<file path="config.mk">
export PLATFORM = asap7
export DESIGN_NAME = softmax_stream_unit_flat
export DESIGN_NICKNAME = d
export VERILOG_FILES = /design/src/rtl/softmax_pkg.sv /design/src/rtl/softmax_stream_unit_if.sv /design/src/rtl/softmax_exp_lut.sv /design/src/rtl/softmax_stream_unit.sv /design/src/flat_wrapper.sv
export SDC_FILE = /design/constraint.sdc
export NUM_CORES = 2
export LEC_CHECK = 0
export ABC_AREA = 1
export BUFFER_PORTS_ARGS = -buffer_cell BUFx4_ASAP7_75t_R
export CORE_AREA = 1.5 1.5 40 49.8
export CORNER = TC
export CTS_CLUSTER_DIAMETER = 50
export DETAILED_ROUTE_END_ITERATION = 16
export DIE_AREA = 0 0 41.5 51.3
export MAX_ROUTING_LAYER = M5
export PLACE_DENSITY = 0.8
export SLEW_MARGIN = 20
export SYNTH_ARGS = -nofsm -noshare
export SYNTH_HDL_FRONTEND = slang
export SYNTH_SLANG_ARGS = --single-unit
</file>
<file path="constraint.sdc">
# times in ps, capacitances in fF
create_clock -name clk -period 2850 [get_ports clk]
set_clock_uncertainty 5 [all_clocks]
set_input_delay 142.5 -clock clk [delete_from_list [all_inputs] [get_ports clk]]
set_output_delay 142.5 -clock clk [all_outputs]
set_load 1 [all_outputs]
</file>
<file path="src/rtl/softmax_pkg.sv">
// Shared constants, state encoding and exp-table generator for the streaming softmax.
package softmax_pkg;

  localparam int DATA_W      = 16;
  localparam int FRAC_W      = 10;
  localparam int ROW_LEN_MAX = 64;
  localparam int LUT_ADDR_W  = 8;
  localparam int EXP_RANGE_W = 3;

  // Controller state encoding
  typedef logic [2:0] state_t;
  localparam state_t ST_IDLE = 3'd0;
  localparam state_t ST_LOAD = 3'd1;
  localparam state_t ST_EXP  = 3'd2;
  localparam state_t ST_DIV  = 3'd3;
  localparam state_t ST_EMIT = 3'd4;

  // Table entry k = round(2^frac_w * exp(-k * step)), step = 2^range_w / 2^addr_w
  function automatic int exp_lut_init(input int k, input int frac_w,
                                      input int addr_w, input int range_w);
    real step;
    real val;
    step = (2.0 ** range_w) / (2.0 ** addr_w);
    val  = (2.0 ** frac_w) * $exp(-real'(k) * step);
    return $rtoi($floor(val + 0.5));
  endfunction

endpackage

</file>
<file path="src/rtl/softmax_stream_unit_if.sv">
// Row input stream, probability output stream and status for the softmax unit.
interface softmax_stream_unit_if #(
  parameter int DATA_W = softmax_pkg::DATA_W,
  parameter int LEN_W  = $clog2(softmax_pkg::ROW_LEN_MAX + 1)
);
  logic [LEN_W-1:0]  cfg_len;
  logic              in_valid;
  logic              in_ready;
  logic [DATA_W-1:0] in_data;
  logic              out_valid;
  logic              out_ready;
  logic [DATA_W-1:0] out_data;
  logic              out_last;
  logic              busy;

  modport master (
    output cfg_len, in_valid, in_data, out_ready,
    input  in_ready, out_valid, out_data, out_last, busy
  );

  modport slave (
    input  cfg_len, in_valid, in_data, out_ready,
    output in_ready, out_valid, out_data, out_last, busy
  );
endinterface

</file>
<file path="src/rtl/softmax_exp_lut.sv">
// Registered exp ROM: one lookup per cycle, result one cycle later.
module softmax_exp_lut #(
  parameter int FRAC_W      = softmax_pkg::FRAC_W,
  parameter int LUT_ADDR_W  = softmax_pkg::LUT_ADDR_W,
  parameter int EXP_RANGE_W = softmax_pkg::EXP_RANGE_W
) (
  input  logic                  clk,
  input  logic                  rst_n,
  input  logic [LUT_ADDR_W-1:0] addr,
  input  logic                  zero,
  output logic [FRAC_W:0]       data
);
  import softmax_pkg::*;

  localparam int DEPTH = 1 << LUT_ADDR_W;

  logic [FRAC_W:0] rom [DEPTH];
  logic [FRAC_W:0] data_d;
  logic [FRAC_W:0] data_q;

  for (genvar g = 0; g < DEPTH; g++) begin : g_rom
    assign rom[g] = (FRAC_W + 1)'(exp_lut_init(g, FRAC_W, LUT_ADDR_W, EXP_RANGE_W));
  end

  // Differences beyond the table range underflow to zero
  always_comb begin
    data_d = zero ? '0 : rom[addr];
  end

  // Output register gives the fixed one-cycle lookup latency
  always_ff @(posedge clk or negedge rst_n) begin
    if (!rst_n) data_q <= '0;
    else        data_q <= data_d;
  end

  assign data = data_q;

endmodule

</file>
<file path="src/rtl/softmax_stream_unit.sv">
// Streaming softmax: buffer a row, subtract its max, exponentiate, take one
// reciprocal of the sum and stream the normalised row back out.
module softmax_stream_unit #(
  parameter int DATA_W      = softmax_pkg::DATA_W,
  parameter int FRAC_W      = softmax_pkg::FRAC_W,
  parameter int ROW_LEN_MAX = softmax_pkg::ROW_LEN_MAX,
  parameter int LUT_ADDR_W  = softmax_pkg::LUT_ADDR_W,
  parameter int EXP_RANGE_W = softmax_pkg::EXP_RANGE_W
) (
  input  logic                 clk,
  input  logic                 rst_n,
  softmax_stream_unit_if.slave bus
);
  import softmax_pkg::*;

  localparam int LEN_W  = $clog2(ROW_LEN_MAX + 1);
  localparam int IDX_W  = $clog2(ROW_LEN_MAX);
  localparam int SUM_W  = FRAC_W + 1 + $clog2(ROW_LEN_MAX);
  localparam int REM_W  = SUM_W + 1;
  localparam int EXP_W  = FRAC_W + 1;
  localparam int PROD_W = 2 * EXP_W + 1;
  localparam int DIFF_W = DATA_W + 1;
  localparam int SHIFT  = FRAC_W + EXP_RANGE_W - LUT_ADDR_W;
  localparam int DIVC_W = $clog2(FRAC_W + 1);

  state_t                   state_q, state_d;
  logic [LEN_W-1:0]         len_q, len_d;
  logic [LEN_W-1:0]         idx_q, idx_d;
  logic signed [DATA_W-1:0] max_q, max_d;
  logic [SUM_W-1:0]         sum_q, sum_d;
  logic [REM_W-1:0]         rem_q, rem_d;
  logic [EXP_W-1:0]         recip_q, recip_d;
  logic [DIVC_W-1:0]        div_cnt_q, div_cnt_d;
  logic                     lut_vld_q, lut_vld_d;
  logic [IDX_W-1:0]         wb_idx_q, wb_idx_d;

  logic [DATA_W-1:0]        row_mem_q [ROW_LEN_MAX];
  logic                     row_we;
  logic [IDX_W-1:0]         row_waddr;
  logic [DATA_W-1:0]        row_wdata;
  logic [IDX_W-1:0]         row_raddr;
  logic [DATA_W-1:0]        row_rdata;

  logic                     in_fire;
  logic                     out_fire;
  logic                     emit_last;
  logic [LEN_W-1:0]         len_in;
  logic [DIFF_W-1:0]        neg_diff;
  logic [LUT_ADDR_W-1:0]    lut_addr;
  logic                     lut_zero;
  logic [EXP_W-1:0]         lut_data;
  logic [REM_W-1:0]         rem_shift;
  logic [PROD_W-1:0]        prod;
  logic [PROD_W-1:0]        rounded;
  logic [DATA_W-1:0]        prob;

  assign row_rdata = row_mem_q[row_raddr];
  assign in_fire   = bus.in_valid && bus.in_ready;
  assign out_fire  = bus.out_valid && bus.out_ready;
  assign emit_last = (idx_q == len_q - LEN_W'(1));

  // Row length: zero or anything beyond the buffer depth selects a full-size row
  always_comb begin
    if (bus.cfg_len == '0 || bus.cfg_len > LEN_W'(ROW_LEN_MAX)) len_in = LEN_W'(ROW_LEN_MAX);
    else                                                        len_in = bus.cfg_len;
  end

  // Distance below the row max and the matching exp table address
  always_comb begin
    neg_diff = {max_q[DATA_W-1], max_q} - {row_rdata[DATA_W-1], row_rdata};
    lut_addr = LUT_ADDR_W'(neg_diff >> SHIFT);
    lut_zero = (neg_diff >> (FRAC_W + EXP_RANGE_W)) != '0;
  end

  softmax_exp_lut #(
    .FRAC_W      (FRAC_W),
    .LUT_ADDR_W  (LUT_ADDR_W),
    .EXP_RANGE_W (EXP_RANGE_W)
  ) u_exp_lut (
    .clk   (clk),
    .rst_n (rst_n),
    .addr  (lut_addr),
    .zero  (lut_zero),
    .data  (lut_data)
  );

  // Normalised output: exp * recip rounded to FRAC_W fraction bits, capped at 1.0
  always_comb begin
    prod    = PROD_W'(row_rdata[EXP_W-1:0]) * PROD_W'(recip_q);
    rounded = (prod + (PROD_W'(1) << (FRAC_W - 1))) >> FRAC_W;
    if (rounded > (PROD_W'(1) << FRAC_W)) prob = DATA_W'(1) << FRAC_W;
    else                                  prob = DATA_W'(rounded);
  end

  // Row sequencing: load, exponentiate, divide, emit
  always_comb begin
    state_d   = state_q;
    len_d     = len_q;
    idx_d     = idx_q;
    max_d     = max_q;
    sum_d     = sum_q;
    rem_d     = rem_q;
    recip_d   = recip_q;
    div_cnt_d = div_cnt_q;
    lut_vld_d = 1'b0;
    wb_idx_d  = wb_idx_q;
    row_we    = 1'b0;
    row_waddr = idx_q[IDX_W-1:0];
    row_wdata = bus.in_data;
    row_raddr = idx_q[IDX_W-1:0];
    rem_shift = rem_q << 1;

    case (state_q)
      ST_IDLE: begin
        if (in_fire) begin
          len_d     = len_in;
          row_we    = 1'b1;
          row_waddr = '0;
          max_d     = $signed(bus.in_data);
          sum_d     = '0;
          if (len_in == LEN_W'(1)) begin
            state_d = ST_EXP;
            idx_d   = '0;
          end else begin
            state_d = ST_LOAD;
            idx_d   = LEN_W'(1);
          end
        end
      end

      ST_LOAD: begin
        if (in_fire) begin
          row_we = 1'b1;
          if ($signed(bus.in_data) > max_q) max_d = $signed(bus.in_data);
          if (emit_last) begin
            state_d = ST_EXP;
            idx_d   = '0;
          end else begin
            idx_d = idx_q + LEN_W'(1);
          end
        end
      end

      ST_EXP: begin
        if (lut_vld_q) begin
          row_we    = 1'b1;
          row_waddr = wb_idx_q;
          row_wdata = DATA_W'(lut_data);
          sum_d     = sum_q + SUM_W'(lut_data);
        end
        if (idx_q == len_q) begin
          state_d   = ST_DIV;
          rem_d     = REM_W'(1) << (FRAC_W - 1);
          recip_d   = '0;
          div_cnt_d = '0;
        end else begin
          lut_vld_d = 1'b1;
          wb_idx_d  = idx_q[IDX_W-1:0];
          idx_d     = idx_q + LEN_W'(1);
        end
      end

      ST_DIV: begin
        if (rem_shift >= {1'b0, sum_q}) begin
          rem_d   = rem_shift - {1'b0, sum_q};
          recip_d = {recip_q[EXP_W-2:0], 1'b1};
        end else begin
          rem_d   = rem_shift;
          recip_d = {recip_q[EXP_W-2:0], 1'b0};
        end
        if (div_cnt_q == DIVC_W'(FRAC_W)) begin
          state_d = ST_EMIT;
          idx_d   = '0;
        end else begin
          div_cnt_d = div_cnt_q + DIVC_W'(1);
        end
      end

      ST_EMIT: begin
        if (out_fire) begin
          if (emit_last) begin
            state_d = ST_IDLE;
            idx_d   = '0;
          end else begin
            idx_d = idx_q + LEN_W'(1);
          end
        end
      end

      default: state_d = ST_IDLE;
    endcase
  end

  // Control and datapath registers; reset discards any partial row
  always_ff @(posedge clk or negedge rst_n) begin
    if (!rst_n) begin
      state_q   <= ST_IDLE;
      len_q     <= '0;
      idx_q     <= '0;
      max_q     <= '0;
      sum_q     <= '0;
      rem_q     <= '0;
      recip_q   <= '0;
      div_cnt_q <= '0;
      lut_vld_q <= 1'b0;
      wb_idx_q  <= '0;
    end else begin
      state_q   <= state_d;
      len_q     <= len_d;
      idx_q     <= idx_d;
      max_q     <= max_d;
      sum_q     <= sum_d;
      rem_q     <= rem_d;
      recip_q   <= recip_d;
      div_cnt_q <= div_cnt_d;
      lut_vld_q <= lut_vld_d;
      wb_idx_q  <= wb_idx_d;
    end
  end

  // Row buffer holds raw scores, then exp values once EXP has passed them
  always_ff @(posedge clk) begin
    if (row_we) row_mem_q[row_waddr] <= row_wdata;
  end

  assign bus.in_ready  = rst_n && (state_q == ST_IDLE || state_q == ST_LOAD);
  assign bus.out_valid = (state_q == ST_EMIT);
  assign bus.out_last  = (state_q == ST_EMIT) && emit_last;
  assign bus.out_data  = (state_q == ST_EMIT) ? prob : '0;
  assign bus.busy      = (state_q != ST_IDLE);

endmodule

</file>
<file path="src/flat_wrapper.sv">
// flat-port wrapper written by rule: the top's interface ports become plain ports
module softmax_stream_unit_flat import softmax_pkg::*;
#(
  parameter int DATA_W      = softmax_pkg::DATA_W,
  parameter int FRAC_W      = softmax_pkg::FRAC_W,
  parameter int ROW_LEN_MAX = softmax_pkg::ROW_LEN_MAX,
  parameter int LUT_ADDR_W  = softmax_pkg::LUT_ADDR_W,
  parameter int EXP_RANGE_W = softmax_pkg::EXP_RANGE_W
)
  (clk, rst_n, bus_cfg_len, bus_in_valid, bus_in_data, bus_out_ready, bus_in_ready, bus_out_valid, bus_out_data, bus_out_last, bus_busy);
  softmax_stream_unit_if #(.DATA_W(DATA_W)) bus_i ();
  input  logic clk;
  input  logic rst_n;
  input wire logic [$bits(bus_i.cfg_len)-1:0] bus_cfg_len;
  input wire logic [$bits(bus_i.in_valid)-1:0] bus_in_valid;
  input wire logic [$bits(bus_i.in_data)-1:0] bus_in_data;
  input wire logic [$bits(bus_i.out_ready)-1:0] bus_out_ready;
  output wire logic [$bits(bus_i.in_ready)-1:0] bus_in_ready;
  output wire logic [$bits(bus_i.out_valid)-1:0] bus_out_valid;
  output wire logic [$bits(bus_i.out_data)-1:0] bus_out_data;
  output wire logic [$bits(bus_i.out_last)-1:0] bus_out_last;
  output wire logic [$bits(bus_i.busy)-1:0] bus_busy;
  assign bus_i.cfg_len = bus_cfg_len;
  assign bus_i.in_valid = bus_in_valid;
  assign bus_i.in_data = bus_in_data;
  assign bus_i.out_ready = bus_out_ready;
  assign bus_in_ready = bus_i.in_ready;
  assign bus_out_valid = bus_i.out_valid;
  assign bus_out_data = bus_i.out_data;
  assign bus_out_last = bus_i.out_last;
  assign bus_busy = bus_i.busy;
  softmax_stream_unit #(.DATA_W(DATA_W), .FRAC_W(FRAC_W), .ROW_LEN_MAX(ROW_LEN_MAX), .LUT_ADDR_W(LUT_ADDR_W), .EXP_RANGE_W(EXP_RANGE_W)) u_core (.clk(clk), .rst_n(rst_n), .bus(bus_i));
endmodule
</file>
==> key figures <==
Outcome
  • Outcome: complete, but fails checks
  • Failing checks: max-slew violations

Drt
  • Post-DRT Antenna Nets: 0
  • Vias: 64,533
  • Routed wl M3: around 12,000 µm
  • # DRC: 0
  • Routed wl M4: ~2600 µm
  • WL/cell: between 2 and 3 µm
  • Via-per-instance ratio: ~8.4
  • Drt pass-1 iters: 5
  • Wire length on M2: 7080 µm
  • Drt total wl: 22,400 µm
  • Initial DRC Count: between 1,500 and 2,000

Setup path
  • Largest stage delay, worst path: roughly 110 ps
  • Slowest cell on crit path: BUFx3
  • Worst endpoint data arrival time: roughly 1600 ps
  • Crit Path Class: reg2out
  • Data required, critical path: 2703 ps
  • CP endpoint kind: output pin
  • Crit path max fanout: ~110
  • Startpoint types: flip-flop
  • Crit path top cell by count: INVx1

Clock network
  • Root Driver: BUFx16f
  • CTS tree: built
  • Setup Buffers After CTS: 0
  • Cts hold-fix bufs: 0
  • CTS sink cnt: ~1,100
  • Post_cts resized: 0
  • Max H-tree Level: 2
  • Clk Latency, worst-skew pair: a little over 100 ps
  • Reg clk slew, reported paths: ~18 ps
  • Total CTS buffers: 54
  • Maximum clock path buffer count: 3

Layout
  • Ant diodes: 0
  • Final net count: 7,244
  • Layout-stage area growth over the synthesis result: 2.11%
  • Commonest non-fill, non-tap cell in the layout: NOR2x1
  • Layout cell share with drive strength beyond 1: 0.169
  • Final Cell Area: approximately 940 µm²
  • Most frequent cells in the layout: NOR2x1 (1,220), AO21x1 (1,158), DFFHQNx1 (1,024)

Power
  • Lkg Pwr: 859 nW
  • Pwr/cell area: 2610 mW/mm²
  • VDD IR max: between 1.5 and 2 mV

Die
  • Die area: 0.00213 mm²
  • Initial core utilization: 0.499
  • Die height: 51.3 µm
  • # IOs: 47
  • Core Footprint: 0.00185 mm²
  • Die Wd: ~42 µm
  • Row cnt: between 150 and 200

Timing
  • Min cycle time layout: roughly 1700 ps
  • Slew margin rel.: -0.352
  • Endpoints failing setup: 0
  • RSZ-0062 raised after global routing: no
  • Final period util: 0.604
  • Least-Margin Pin Slew: between 400 and 500 ps
  • Hold_ws: approximately 55 ps
  • Slew Viols, Final: 78
  • Max Freq: 0.581 GHz
  • TNS Setup: 0 ps
  • Final-report hold violation count: 0

GRT
  • GRT Overall Usage: 0.160
  • First-pass GRT wire length: around 33,000 µm
  • Largest net degree at the start of global routing: between 100 and 150
  • Vias in the first global route: just under 60,000
  • Gr ovfl total: 0

Synth
  • Yosys reg bits: around 1,100
  • Area leader, netlist: DFFHQNx1
  • Synth warnings: 1
  • Mean Syn Cell Area: 0.124 µm²
  • Cell variety after synth: just over 50
  • Proportion of netlist area held by the largest area contributor: 0.324
  • Post-synthesis sequential area ratio: 0.365
  • Synth area leaders: DFFHQNx1 (32%), NOR2x1 (12%), AO21x1 (11%)
  • Cell Area, Synth: around 920 µm²
  • Post-Synthesis Cells: ~7,400
  • Post-synth ARST share: 0.0890
  • Most used DFF post-synth: DFFHQNx1

Hold path
  • Hold WC Path Type: reg2reg

Placed design
  • Port Buffers: 41
  • GPL Wtd Cong: just under 0.7
  • Dpl cell area: around 910 µm²
  • DP HPWL: 14,300 µm

Job
  • Maxcap violations: 0
[per-layer routing]
layer  GRT usage  part of all wire  vias to the layer above
M6             -                 0                        0
M3         0.286              0.54                     4542
M5        0.0201             0.025                        0
M4        0.0170              0.12                      346
M7             -                 0                        -
M1             -                 -                    23677
M2         0.266              0.32                    35968
[stage by stage]
stage	total power [W]	utilization	cells	setup WS (ps)
2_1_floorplan	0.00188	-	7521	1614
3_3_place_gp	0.00203	0.491	7538	1267
3_5_place_dp	0.00205	0.491	7540	1286
4_1_cts	0.00243	0.508	7640	1166
5_1_grt	0.00251	0.509	7646	1090
6_report	0.00245	0.509	7646	1128
[logic make-up after synthesis]
family | synth area share
AOI/OAI and AO/OA | 0.305
xor gates and xnor gates | 0.0228
buffers and inverters | 0.0812
and+or+nand+nor | 0.211
DFF | 0.365
other | 0.0000949
adders and majority gates | 0.0138
[cell usage after synthesis (all sizes together), types with 71 or more instances]
master,count
AOI21,288
BUF,587
OA21,624
AND2,97
DFFHQN,1024
NOR2,1227
NAND2,631
OAI21,372
AO221,71
AND3,95
AO21,1158
XOR2,98
DFFASRHQN,100
INV,631
[critical path, delay by kind of cell, from the launching register on]
kind            cells  cell delay [ps]
fa+ha+maj           4              213
xor+xnor            2               91
flops               1               66
compound gates     10              261
buf+inv            13              542
simple gates        6              188
[worst paths after layout]
| check | startpoint | cells past startpoint | slack [ps] | to |
|---|---|---|---|---|
| setup / recovery | u_core.idx_q[0] | 35 | 1128 | bus_out_data[1] |
| hold / removal | u_core.sum_q[2] | 1 | 55 | u_core.sum_q[2] |
| setup reg to reg | u_core.idx_q[0] | 31 | 1551 | u_core.u_exp_lut.data[1] |
| hold reg to reg | u_core.sum_q[2] | 1 | 55 | u_core.sum_q[2] |
| max in group asynchronous | rst_n | 2 | 2646 | u_core.rem_q[9] |
| min in group asynchronous | rst_n | 1 | 57 | u_core.len_q[0] |
[cell type report]
cell class,count,area (µm²)
fillers,8628,907
multi-input cells,5074,510
flip-flops and latches,1124,337
clock buffers,83,28.2
inverters,631,28.2
repair buffers,166,17.4
well taps,446,13.0
tie cells,105,4.59
clock inverters,17,2.93
[power breakdown]
group          switching, W  internal, W  total, W
Combinational      0.000932     0.000571   0.00150
Clock              0.000170     0.000224  0.000394
Sequential        0.0000328     0.000524  0.000557
Total               0.00113      0.00132   0.00245
[state kept, by name (all words and copies together) (netlist names)]
signal and count:
u_core.sum_q 17, u_core.wb_idx_q 6, u_core.rem_q 17, u_core.max_q 16
u_core.recip_q 11, u_core.row_mem_q 1024, u_core.idx_q 7, u_core.state_q 3
u_core.len_q 7, u_core.div_cnt_q 4, u_core.lut_vld_q 1, u_core.u_exp_lut.data 11
Power figures use the tool's default switching activity.
